File: src/rtl/traffic_phase_controller.sv
// Intersection phase sequencer: main/side/walk state machine with a per-phase
// second counter; every output is a register loaded on the same edge as the state.
module traffic_phase_controller #(
  parameter int T_BASE = 6,
  parameter int T_EXT  = 3,
  parameter int T_YEL  = 2
) (
  input  logic       clk,
  input  logic       global_reset_n,
  input  logic       tick_1hz,
  input  logic       traffic_sensor_sync,
  input  logic       walk_request_sync,
  input  logic       reprogram_sync,
  output logic [2:0] main_lamp,
  output logic [2:0] side_lamp,
  output logic       walk_lamp,
  output logic [2:0] phase,
  output logic [3:0] remaining
);

  typedef enum logic [2:0] {
    MAIN_G1 = 3'd0,
    MAIN_G2 = 3'd1,
    MAIN_Y  = 3'd2,
    WALK    = 3'd3,
    SIDE_G1 = 3'd4,
    SIDE_G2 = 3'd5,
    SIDE_Y  = 3'd6
  } state_t;

  localparam logic [3:0] T_BASE_C = 4'(T_BASE);
  localparam logic [3:0] T_EXT_C  = 4'(T_EXT);
  localparam logic [3:0] T_YEL_C  = 4'(T_YEL);

  state_t     state_q, state_d;
  logic [3:0] remaining_q, remaining_d;
  logic       walk_pending_q, walk_pending_d;
  logic [6:0] lamps_d;

  // Lamp pattern {main[2:0], side[2:0], walk}; lamp vectors are {red, yellow, green}.
  function automatic logic [6:0] decode_lamps(input state_t s);
    logic [6:0] l;
    case (s)
      MAIN_G1, MAIN_G2: l = {3'b001, 3'b100, 1'b0};
      MAIN_Y:           l = {3'b010, 3'b100, 1'b0};
      WALK:             l = {3'b100, 3'b100, 1'b1};
      SIDE_G1, SIDE_G2: l = {3'b100, 3'b001, 1'b0};
      SIDE_Y:           l = {3'b100, 3'b010, 1'b0};
      default:          l = {3'b001, 3'b100, 1'b0};
    endcase
    return l;
  endfunction

  // Next-state, interval reload and pedestrian latch.
  always_comb begin
    state_d        = state_q;
    remaining_d    = remaining_q;
    walk_pending_d = walk_pending_q | (walk_request_sync & (state_q != WALK));
    if (reprogram_sync || (3'(state_q) == 3'd7)) begin
      state_d     = MAIN_G1;
      remaining_d = T_BASE_C;
    end else if (tick_1hz) begin
      if (remaining_q > 4'd1) begin
        remaining_d = remaining_q - 4'd1;
      end else begin
        // Expiry: the sensor only matters on this clock.
        case (state_q)
          MAIN_G1: begin
            state_d     = MAIN_G2;
            remaining_d = traffic_sensor_sync ? T_EXT_C : T_BASE_C;
          end
          MAIN_G2: begin
            state_d     = MAIN_Y;
            remaining_d = T_YEL_C;
          end
          MAIN_Y: begin
            if (walk_pending_q || walk_request_sync) begin
              state_d        = WALK;
              remaining_d    = T_EXT_C;
              walk_pending_d = 1'b0;
            end else begin
              state_d     = SIDE_G1;
              remaining_d = T_BASE_C;
            end
          end
          WALK: begin
            state_d     = SIDE_G1;
            remaining_d = T_BASE_C;
          end
          SIDE_G1: begin
            if (traffic_sensor_sync) begin
              state_d     = SIDE_G2;
              remaining_d = T_EXT_C;
            end else begin
              state_d     = SIDE_Y;
              remaining_d = T_YEL_C;
            end
          end
          SIDE_G2: begin
            state_d     = SIDE_Y;
            remaining_d = T_YEL_C;
          end
          SIDE_Y: begin
            state_d     = MAIN_G1;
            remaining_d = T_BASE_C;
          end
          default: begin
            state_d     = MAIN_G1;
            remaining_d = T_BASE_C;
          end
        endcase
      end
    end else begin
      remaining_d = remaining_q;
    end
    lamps_d = decode_lamps(state_d);
  end

  // State, timer, pending latch and lamp registers.
  always_ff @(posedge clk) begin
    if (!global_reset_n) begin
      state_q        <= MAIN_G1;
      remaining_q    <= T_BASE_C;
      walk_pending_q <= 1'b0;
      main_lamp      <= 3'b001;
      side_lamp      <= 3'b100;
      walk_lamp      <= 1'b0;
    end else begin
      state_q        <= state_d;
      remaining_q    <= remaining_d;
      walk_pending_q <= walk_pending_d;
      main_lamp      <= lamps_d[6:4];
      side_lamp      <= lamps_d[3:1];
      walk_lamp      <= lamps_d[0];
    end
  end

  assign phase     = 3'(state_q);
  assign remaining = remaining_q;

endmodule
File: config.mk
export PLATFORM = asap7
export DESIGN_NAME = traffic_phase_controller
export DESIGN_NICKNAME = d
export VERILOG_FILES = /design/src/rtl/traffic_phase_controller.sv
export SDC_FILE = /design/constraint.sdc
export NUM_CORES = 1
export LEC_CHECK = 0
export BUFFER_PORTS_ARGS = -buffer_cell BUFx2_ASAP7_75t_R
export CELL_PAD_IN_SITES_DETAIL_PLACEMENT = 2
export CELL_PAD_IN_SITES_GLOBAL_PLACEMENT = 2
export CORE_AREA = 1.5 1.5 7.4 7.6
export CORNER = TC
export DETAILED_ROUTE_END_ITERATION = 8
export DIE_AREA = 0 0 8.9 9.1
export PLACE_DENSITY_LB_ADDON = 0.1
export SLEW_MARGIN = 20
export SYNTH_ARGS = -nofsm -noshare
export SYNTH_HDL_FRONTEND = slang
export SYNTH_SLANG_ARGS = --single-unit
export TNS_END_PERCENT = 100
File: constraint.sdc
# times in ps, capacitances in fF
create_clock -name clk -period 370 [get_ports clk]
set_input_delay 74 -clock clk [delete_from_list [all_inputs] [get_ports clk]]
set_output_delay 74 -clock clk [all_outputs]
set_load 5 [all_outputs]
Word-level counts from Yosys, hierarchy flattened
Index checks and enable logic that the tools add are counted.
Widths: inputs -> output; s select.
{"block": "totals", "reg_bits": 15, "inputBits": 6, "out_inout_bits": 14, "word_cells": 46}
{"block": "op_classes", "n_addsub": 1, "order_cmp": 1, "n_eq_ne": 12, "mux": 17, "bitwise_logic": 3, "n_reduce_logical": 6}
{"op": "$pmux 7 s4", "n": 1}
{"op": "$eq 3x3->1 const B", "n": 6}
{"op": "$mux 3", "n": 6}
{"op": "$pmux 3 s6", "n": 1}
{"op": "$eq 3x2->1 const B", "n": 4}
{"op": "$pmux 3 s4", "n": 1}
{"op": "$mux 1", "n": 6}
{"op": "$reduce_or 2->1", "n": 3}
{"op": "$gt 4x1->1 const B", "n": 1}
{"op": "$mux 4", "n": 1}
{"op": "$sub 4x1->4 const B", "n": 1}
{"op": "$eq 3x1->1 const B", "n": 1}
{"op": "$logic_not 3->1", "n": 1}
{"op": "$ne 3x2->1 const B", "n": 1}
{"op": "$logic_or 1x1->1", "n": 2}
{"op": "$mux 2", "n": 1}
{"op": "$and 1x1->1", "n": 1}
{"op": "$not 1->1", "n": 1}
{"op": "$or 1x1->1", "n": 1}

Depth between registers and ports, before layout
Gate-level depths: netlist of the first run.
{"block": "logic_depth", "depth_word": 9, "depth_mapped": 7, "mapped_depth_nobuf": 6}

Least setup slack after synthesis of the first run
Ideal clock, no wire load.
{"block": "synth_timing", "kind": "register to register", "startpoint": "register remaining_q[1], in the netlist remaining[1]", "endpoint": "register side_lamp[1]", "setup_time_ps": 20.3, "arrival_ps": 246.8, "required_time_ps": 349.7, "path_slack_ps": 103.0, "stages_incl_launch_ff": 7, "path_buffers": 0, "period_less_slack_ps": 267.0, "path_cell_list": "DFFHQNx1 -> INVx1 -> OR4x1 -> OR4x1 -> AOI21x1 -> INVx3 -> NOR2x2"}
{"block": "synth_between", "elab_chain_len": 7, "word_cells_on_any_way": 11, "cone_classes": "order compare: 1; eq/ne: 5; mux: 4; reduce/logical: 1"}
{"element": "start: declaration", "line_no": "36", "source": "logic [3:0] remaining_q, remaining_d;"}
{"element": "start signal: assignment", "line_no": "130", "source": "remaining_q <= remaining_d;"}
{"element": "$gt 4x1->1 *", "line_no": "63", "source": "if (remaining_q > 4'd1) begin"}
{"element": "$mux 3 *", "line_no": "63"}
{"element": "$mux 3 *", "line_no": "62", "source": "end else if (tick_1hz) begin"}
{"element": "$mux 3 *", "line_no": "59", "source": "if (reprogram_sync || (3'(state_q) == 3'd7)) begin"}
{"element": "$eq 3x3->1", "line_no": "43", "source": "case (s)"}
{"element": "$reduce_or 2->1", "line_no": "43"}
{"element": "$pmux 7 s4 *", "line_no": "43"}
{"element": "end signal: assignment", "line_no": "133", "source": "side_lamp <= lamps_d[3:1];"}
{"element": "end: declaration", "line_no": "15", "source": "output logic [2:0] side_lamp,"}
Mark *: on every way between the ends. The rest lies on a longest branch, timed or not.
A chain may end at the register's enable or synchronous reset.

Worst setup path after layout of the first run
{"block": "layout_timing", "startpoint": "register state_q[1], in the netlist phase[1]", "endpoint": "register main_lamp[1]"}
{"block": "layout_between", "elab_chain_len": 8, "word_cells_on_any_way": 19, "cone_classes": "eq/ne: 11; mux: 5; reduce/logical: 3"}
{"element": "start: declaration", "line_no": "35", "source": "state_t state_q, state_d;"}
{"element": "start signal: assignment", "line_no": "129", "source": "state_q <= state_d;"}
{"element": "$eq 3x3->1 (tied with other cells)", "line_no": "67", "source": "case (state_q)"}
{"element": "$pmux 3 s6", "line_no": "67"}
{"element": "$mux 3", "line_no": "63"}
{"element": "$mux 3", "line_no": "62"}
{"element": "$mux 3 *", "line_no": "59"}
{"element": "$eq 3x3->1", "line_no": "43"}
{"element": "$reduce_or 2->1", "line_no": "43"}
{"element": "$pmux 7 s4 *", "line_no": "43"}
{"element": "end signal: assignment", "line_no": "132", "source": "main_lamp <= lamps_d[6:4];"}
{"element": "end: declaration", "line_no": "14", "source": "output logic [2:0] main_lamp,"}
Marks and branches as above.

==> results of run 1 <==
-- synthesized netlist by cell type (2+ instances only) --
cell,instances,area (µm²)
OAI21x1,5,0.583
AO21x1,7,0.612
INVx1,20,0.875
NAND2x1,2,0.175
AND3x1,3,0.262
OA211x2,6,0.700
OR3x1,3,0.262
OR2x2,2,0.175
AND2x2,8,0.700
AOI21x1,3,0.350
BUFx6f,2,0.292
OR4x1,3,0.306
OA21x2,8,0.816
DFFHQNx1,15,4.37
-- state kept, by name (all words and copies together) (netlist names) --
register and flops:
main_lamp 3, phase 3, side_lamp 3, walk_lamp 1, remaining 4, walk_pending_q 1
-- metal layers --
metal | vias up | track usage (%)
M7 | - | 0
M3 | 26 | 7.26
M1 | 356 | -
M2 | 451 | 8.53
M5 | 0 | 1.68
M6 | 0 | 0
M4 | 12 | 1.78
-- final timing paths --
path,startpoint,to,slack [ps]
worst max-delay path,phase[1],main_lamp[1],92
worst min-delay path,global_reset_n,phase[0],55
worst max register to register,phase[1],main_lamp[1],92
worst min register to register,walk_pending_q,walk_pending_q,83
-- stage by stage --
stage	instances	util, %	power [µW]
floorplan	96	-	56.9
global placement	156	40.0	59.7
detailed placement	156	40.0	59.7
CTS	160	40.8	84.8
global route	160	40.8	86.5
finish	160	40.8	84.3
-- critical path, cell delays in order (launching register included) --
cell      delay [ps]
DFFHQNx1         102
INVx8             17
OA211x2           44
AOI21x1           18
AOI211x1          41
OA211x2           54
-- report_power, final --
part           switching, µW  leakage (µW)  total (µW)  internal, µW
Clock                   15.7      0.000273        26.7          11.0
Sequential             0.570       0.00327        48.8          48.2
Combinational           4.51       0.00998        8.78          4.26
Total                   20.8        0.0135        84.3          63.5
-- area by class of cell --
cell class | count | area, µm² | share of cell area, %
timing repair buffer | 19 | 1.39 | 9.71
multi-input combinational | 56 | 5.83 | 40.9
sequential | 15 | 4.37 | 30.7
clock buffer | 4 | 0.292 | 2.04
tap | 44 | 1.28 | 9.00
inverter | 22 | 1.09 | 7.67
-- logic make-up (layout without fill, tap and decap cells) --
family / after synthesis / in the layout / share of synthesized area (%)
flip-flops: 15 / 15 / 36.7
XOR/XNOR: 1 / 1 / 1.35
AO/OA/AOI/OAI: 31 / 31 / 28.4
AND/OR/NAND/NOR: 24 / 24 / 19.2
buffers and inverters: 25 / 45 / 14.3
-- layout by cell type (no fill, tap or decap), drive strengths merged, types with 5 or more instances in the layout --
cell type  instances
BUF               23
INV               22
DFFHQN            15
AND2               9
OA21               8
AO21               7
OA211              6
OAI21              5
==> impl_metrics.env, run 1 <==
export IMPL_outcome="completed"
export IMPL_grt_first_pass_wirelength_um=397
export IMPL_fp_dieArea_um2=81.0
export IMPL_syn2layout_area_growth_pct=19.7
export IMPL_maxSlewViolCount=0
export IMPL_drive_above_1_share_pct=45.7
export IMPL_critical_path_arrival_ps=321
export IMPL_avgViaCountPerCell=5.28
export IMPL_whs_ps=55.4
export IMPL_synth_ff_type="DFFHQNx1"
export IMPL_fp_dieH_um=9.10
export IMPL_cts_reportedPaths_clkPinSlew_ps=28
export IMPL_dr_total_vias=845
export IMPL_cap_viol_max_count=0
export IMPL_routed_wl_um=243
export IMPL_dpl_instance_area_um2=14.0
export IMPL_crit_path_end_kind="flip-flop"
export IMPL_m3_length_um=109
export IMPL_grt_overflow=0
export IMPL_cts_made_buffers=3
export IMPL_placementRows=22
export IMPL_async_reset_ff_share_pct=0
export IMPL_hold_class="in2reg"
export IMPL_max_freq_mhz=3600
export IMPL_clock_skew_ps=2.97
export IMPL_fill_cells=258
export IMPL_core_area_um2=35.0
export IMPL_detail_route_antenna_nets=0
export IMPL_period_share_pct=75.1
export IMPL_dpl_worst_slack_ps=90.7
export IMPL_grt_pass1_vias=909
export IMPL_firstDrtPassIters=2
export IMPL_syn_area_um2=11.9
export IMPL_finalHoldViolCount=0
export IMPL_rsz0062_at_grt="false"
export IMPL_cts_tree="built"
export IMPL_root_buffer="BUFx2"
export IMPL_wl_m4_um=14
export IMPL_io_buffers=19
export IMPL_grt_usage_pct=3.93
export IMPL_syn_area_per_cell_um2=0.124
export IMPL_initial_utilization_pct=34.1
export IMPL_period_needed_ps=278
export IMPL_ios=20
export IMPL_h_tree_depth=1
export IMPL_dr_first_iter_drc_count=22
export IMPL_peakVddDrop_uv=2510
export IMPL_worstRegToRegCells=5
export IMPL_ys_warnings_count=1
export IMPL_die_w_um=8.90
export IMPL_syn_nets=102
export IMPL_worstSetupPathType="reg2reg"
export IMPL_wl_m2_um=108
export IMPL_startpoint_type="flip-flop"
export IMPL_ys_seq_area_share_pct=36.7
export IMPL_worstPathMaxFanout=10
export IMPL_cts_sinks=15
export IMPL_hold_depth=2
export IMPL_final_nets=123
export IMPL_post_cts_repair_setup_buffers=0
export IMPL_power_density_nw_per_um2=5910
export IMPL_hold_buffers=0
export IMPL_p_leak_uw=0.0135
export IMPL_setup_ws_ps=92.2
export IMPL_worst_pin_slew_ps=112
export IMPL_wl_per_cell_um=1.52
export IMPL_final_cell_area_um2=14.3
export IMPL_insertion_delay_ps=43
export IMPL_tns_ps=0
export IMPL_routabilityCongestion=0.492
export IMPL_drc=0
export IMPL_antenna_cells=0
export IMPL_worstPathRequired_ps=413
export IMPL_post_dp_hpwl_um=196
export IMPL_syn_inst=96
export IMPL_cts_repair_resized=0
export IMPL_relSlewSlack_pct=64.9
export IMPL_topRoutingLayerUsed="M5"
export IMPL_cts_max_path_buffers=2
export IMPL_setup_viol=0
export IMPL_synth_distinct_cells=23
export IMPL_synth_seq_cells=15
export IMPL_grt_max_degree=11
(Power assumes the default switching activity.)
==> run 2, diff against run 1 <==
CORE_AREA = 1.5 1.5 7.7 7.9   (was 1.5 1.5 7.4 7.6)
DIE_AREA = 0 0 9.2 9.4   (was 0 0 8.9 9.1)
clock period = 275 ps   (was 370 ps; I/O delays follow)
==> impl_metrics.env, run 2 (same netlist as run 1, synthesis figures left out) <==
export IMPL_p_leak_uw=0.0150
export IMPL_antenna_cells=0
export IMPL_core_area_um2=38.2
export IMPL_post_cts_repair_setup_buffers=0
export IMPL_crit_path_end_kind="flip-flop"
export IMPL_switching_share_pct=23.0
export IMPL_avgViaCountPerCell=5.20
export IMPL_p_comb_share_pct=9.9
export IMPL_post_dp_hpwl_um=222
export IMPL_critPathMaxStageDelay_ps=82
export IMPL_drc=0
export IMPL_multiInputGateArea_um2=5.83
export IMPL_dr_first_iter_drc_count=20
export IMPL_initial_utilization_pct=31.2
export IMPL_cts_made_buffers=3
export IMPL_wl_per_cell_um=1.55
export IMPL_grt_pass1_vias=946
export IMPL_tns_ps=0
export IMPL_p_int_uw=97.4
export IMPL_finalHoldViolCount=0
export IMPL_fill_cells=251
export IMPL_grt_overflow=0
export IMPL_hold_buffers=0
export IMPL_insertion_delay_ps=44
export IMPL_rsz0062_at_grt="false"
export IMPL_cts_sinks=15
export IMPL_peakVddDrop_uv=1920
export IMPL_power_density_nw_per_um2=8450
export IMPL_routed_wl_um=260
export IMPL_fp_dieArea_um2=86.5
export IMPL_mostFrequentLayoutCell="BUFx2"
export IMPL_worstPathMaxFanout=6
export IMPL_setup_viol=0
export IMPL_h_tree_depth=1
export IMPL_ios=20
export IMPL_root_buffer="BUFx2"
export IMPL_routabilityCongestion=0.471
export IMPL_seqPwrFrac_pct=51.6
export IMPL_startpoint_type="flip-flop"
export IMPL_grt_max_degree=10
export IMPL_fp_dieH_um=9.40
export IMPL_dr_total_vias=874
export IMPL_dpl_worst_slack_ps=18.3
export IMPL_cp_cell_sequence="INVx8 > OA211x2 > AOI21x1 > AOI211x1 > OA211x2"
export IMPL_period_share_pct=92.9
export IMPL_cap_viol_max_count=0
export IMPL_period_needed_ps=255
export IMPL_relSlewSlack_pct=79.6
export IMPL_slowest_stage="DFFHQNx1"
export IMPL_cts_tree="built"
export IMPL_layout_common_cells="22 x BUFx2, 20 x INVx1, 15 x DFFHQNx1, 8 x OA21x2, 8 x AND2x2"
export IMPL_drive_above_1_share_pct=48.4
export IMPL_grt_usage_pct=3.98
export IMPL_die_w_um=9.20
export IMPL_cp_common_cell="OA211x2"
export IMPL_register_area_um2=4.37
export IMPL_detail_route_antenna_nets=0
export IMPL_firstDrtPassIters=2
export IMPL_clock_skew_ps=4.12
export IMPL_outcome="completed"
export IMPL_worst_pin_slew_ps=65.3
export IMPL_worstSetupPathType="reg2reg"
export IMPL_grt_first_pass_wirelength_um=445
export IMPL_power_switching_uw=29.1
export IMPL_cts_reportedPaths_clkPinSlew_ps=31
export IMPL_syn2layout_area_growth_pct=25.7
export IMPL_cts_max_path_buffers=2
export IMPL_maxSlewViolCount=0
export IMPL_max_freq_mhz=3910
export IMPL_hold_class="in2reg"
export IMPL_pwr_share_clk_pct=38.4
export IMPL_worstPathRequired_ps=320
export IMPL_io_buffers=19
export IMPL_cts_repair_resized=0
export IMPL_placementRows=23
export IMPL_setup_ws_ps=19.5
export IMPL_largest_register_ffs=4
export IMPL_critical_path_arrival_ps=300
export IMPL_final_nets=129
run 2: worst paths after layout:
check | startpoint | endpoint | slack, ps | cells past startpoint
worst max-delay path | phase[1] | main_lamp[1] | 20 | 5
worst min-delay path | global_reset_n | phase[0] | 34 | 2
worst max register to register | phase[1] | main_lamp[1] | 20 | 5
worst min register to register | walk_pending_q | walk_pending_q | 82 | 2
run 2: through the flow:
step | util, % | area (µm²) | cells | hold slack (ps) | power [µW]
2_1_floorplan | - | 11.9 | 96 | 62.0 | 76.5
3_3_place_gp | 38.1 | 14.6 | 164 | 81.3 | 80.6
3_5_place_dp | 38.1 | 14.6 | 164 | 83.4 | 80.7
4_1_cts | 39.2 | 15.0 | 168 | 33.0 | 127
5_1_grt | 39.2 | 15.0 | 168 | 32.7 | 130
6_report | 39.2 | 15.0 | 168 | 34.4 | 126
run 2: per-layer routing:
metal	track usage (%)	wire length, µm	vias up
M5	1.81	11	0
M3	7.68	121	24
M4	1.20	10	9
M7	0	0	-
M2	8.67	117	473
M6	0	0	0
M1	-	-	368
run 2: area by class of cell:
| cell class | instances | share of cell area (%) |
|---|---|---|
| Clock buffer | 4 | 2.82 |
| Inverter | 22 | 7.30 |
| Multi-Input combinational cell | 56 | 38.9 |
| Sequential cell | 15 | 29.2 |
| Tap cell | 46 | 8.96 |
| Timing Repair Buffer | 25 | 12.8 |
run 2: power by group through the flow:
stage / Clock, µW / Combinational, µW / Sequential (µW)
CTS: 49.2 / 12.7 / 65.3
global route: 51.1 / 13.3 / 65.4
detailed placement: 0 / 12.6 / 68.1
floorplan: 0 / 8.22 / 68.3
global placement: 0 / 12.6 / 68.1
finish: 48.6 / 12.6 / 65.3
run 2: critical path: cells and delay by family, from the launching register on:
| family | cells | cell delay (ps) |
|---|---|---|
| buf+inv | 1 | 14 |
| compound gates | 4 | 158 |
| flops | 1 | 82 |
==> run 3, diff against run 2 <==
CORE_AREA = 1.5 1.5 7.4 7.6   (was 1.5 1.5 7.7 7.9)
DIE_AREA = 0 0 8.9 9.1   (was 0 0 9.2 9.4)
SETUP_SLACK_MARGIN = 2.0   (was not set)
clock period = 320 ps   (was 275 ps; I/O delays follow)
==> impl_metrics.env, run 3 (same netlist as run 1, synthesis figures left out) <==
export IMPL_outcome="completed"
export IMPL_p_leak_uw=0.0142
export IMPL_routed_wl_um=249
export IMPL_dr_total_vias=854
export IMPL_routabilityCongestion=0.471
export IMPL_final_cells=162
export IMPL_cts_tree="built"
export IMPL_cts_reportedPaths_clkPinSlew_ps=29
export IMPL_slowest_stage="DFFHQNx1"
export IMPL_relSlewSlack_pct=68.7
export IMPL_fp_dieH_um=9.10
export IMPL_crit_path_end_kind="flip-flop"
export IMPL_wl_per_cell_um=1.54
export IMPL_cts_made_buffers=3
export IMPL_worstPathMaxFanout=8
export IMPL_worst_pin_slew_ps=100
export IMPL_largest_register_ffs=4
export IMPL_period_share_pct=84.4
export IMPL_ios=20
export IMPL_max_freq_mhz=3700
export IMPL_drive_above_1_share_pct=46.6
export IMPL_antenna_cells=0
export IMPL_worstSetupPathType="reg2reg"
export IMPL_critPathMaxStageDelay_ps=85
export IMPL_core_area_um2=35.0
export IMPL_post_cts_repair_setup_buffers=0
export IMPL_fp_dieArea_um2=81.0
export IMPL_rsz0062_at_grt="false"
export IMPL_grt_pass1_vias=877
export IMPL_fill_cells=256
export IMPL_die_w_um=8.90
export IMPL_io_buffers=19
export IMPL_initial_utilization_pct=34.1
export IMPL_dp_cells=158
export IMPL_placementRows=22
export IMPL_tns_ps=0
export IMPL_firstDrtPassIters=3
export IMPL_layout_common_cells="22 x BUFx2, 20 x INVx1, 15 x DFFHQNx1, 8 x OA21x2, 8 x AND2x2"
export IMPL_h_tree_depth=1
export IMPL_avgViaCountPerCell=5.27
export IMPL_grt_overflow=0
export IMPL_drc=0
export IMPL_grt_first_pass_wirelength_um=405
export IMPL_grt_usage_pct=4.10
export IMPL_cts_max_path_buffers=2
export IMPL_cap_viol_max_count=0
export IMPL_grt_max_degree=10
export IMPL_hold_class="in2reg"
export IMPL_syn2layout_area_growth_pct=22.3
export IMPL_cp_common_cell="OA211x2"
export IMPL_cts_sinks=15
export IMPL_critical_path_arrival_ps=315
export IMPL_final_nets=125
export IMPL_mostFrequentLayoutCell="BUFx2"
export IMPL_clock_skew_ps=3.92
export IMPL_startpoint_type="flip-flop"
export IMPL_post_dp_hpwl_um=207
export IMPL_worstPathRequired_ps=365
export IMPL_period_needed_ps=270
export IMPL_cp_cell_sequence="AND2x4 > OA211x2 > AOI21x1 > AOI211x1 > OA211x2"
export IMPL_dr_first_iter_drc_count=29
export IMPL_peakVddDrop_uv=4460
export IMPL_root_buffer="BUFx2"
export IMPL_power_density_nw_per_um2=7390
export IMPL_insertion_delay_ps=44
export IMPL_maxSlewViolCount=0
export IMPL_cts_repair_resized=0
export IMPL_setup_viol=0
export IMPL_hold_buffers=0
export IMPL_finalHoldViolCount=0
export IMPL_detail_route_antenna_nets=0
==> run 3: worst paths after layout <==
kind | from | endpoint | slack [ps] | cells after the start
hold reg to reg | walk_pending_q | walk_pending_q | 81 | 2
setup reg to reg | phase[0] | main_lamp[1] | 50 | 5
hold / removal | global_reset_n | phase[0] | 43 | 2
setup / recovery | phase[0] | main_lamp[1] | 50 | 5
==> run 3: metal layers <==
| metal | GRT usage (%) | routed length, µm | vias up |
|---|---|---|---|
| M7 | 0 | 0 | - |
| M6 | 0 | 0 | 0 |
| M5 | 2.16 | 13 | 0 |
| M4 | 1.78 | 17 | 13 |
| M3 | 7.66 | 111 | 33 |
| M2 | 8.53 | 106 | 448 |
| M1 | - | - | 360 |
==> run 3: per-stage QoR <==
stage	cell area [µm²]	util (%)	total power [µW]	worst slack, ps	hold slack [ps]
after floorplan	11.9	-	65.8	53.0	71.0
after CTS	14.6	41.7	109	48.1	42.9
after detailed placement	14.1	40.5	69.0	52.0	82.1
after global routing	14.6	41.7	111	39.7	41.3
final	14.6	41.7	108	49.9	43.4
after global placement	14.1	40.5	68.9	49.2	81.7
==> run 3: area by class of cell <==
cell class / count / area, µm² / share of cell area (%)
Timing Repair Buffer: 21 / 1.56 / 10.7
Sequential cell: 15 / 4.37 / 30.0
Multi-Input combinational cell: 56 / 5.83 / 40.0
Tap cell: 44 / 1.28 / 8.81
Clock buffer: 4 / 0.423 / 2.90
Inverter: 22 / 1.09 / 7.51
==> run 3: power by group <==
| part | total [µW] | internal [µW] | switching [µW] | leakage, µW |
|---|---|---|---|---|
| combinational | 10.1 | 4.92 | 5.17 | 0.0104 |
| sequential | 56.4 | 55.8 | 0.665 | 0.00327 |
| clock | 41.1 | 22.7 | 18.4 | 0.000512 |
| total | 108 | 83.4 | 24.3 | 0.0142 |
==> run 3: critical path, delay by kind of cell, from the launching register on <==
family / cells / cell delay [ps]
AOI/OAI and AO/OA: 4 / 148
DFF: 1 / 85
and+or+nand+nor: 1 / 34
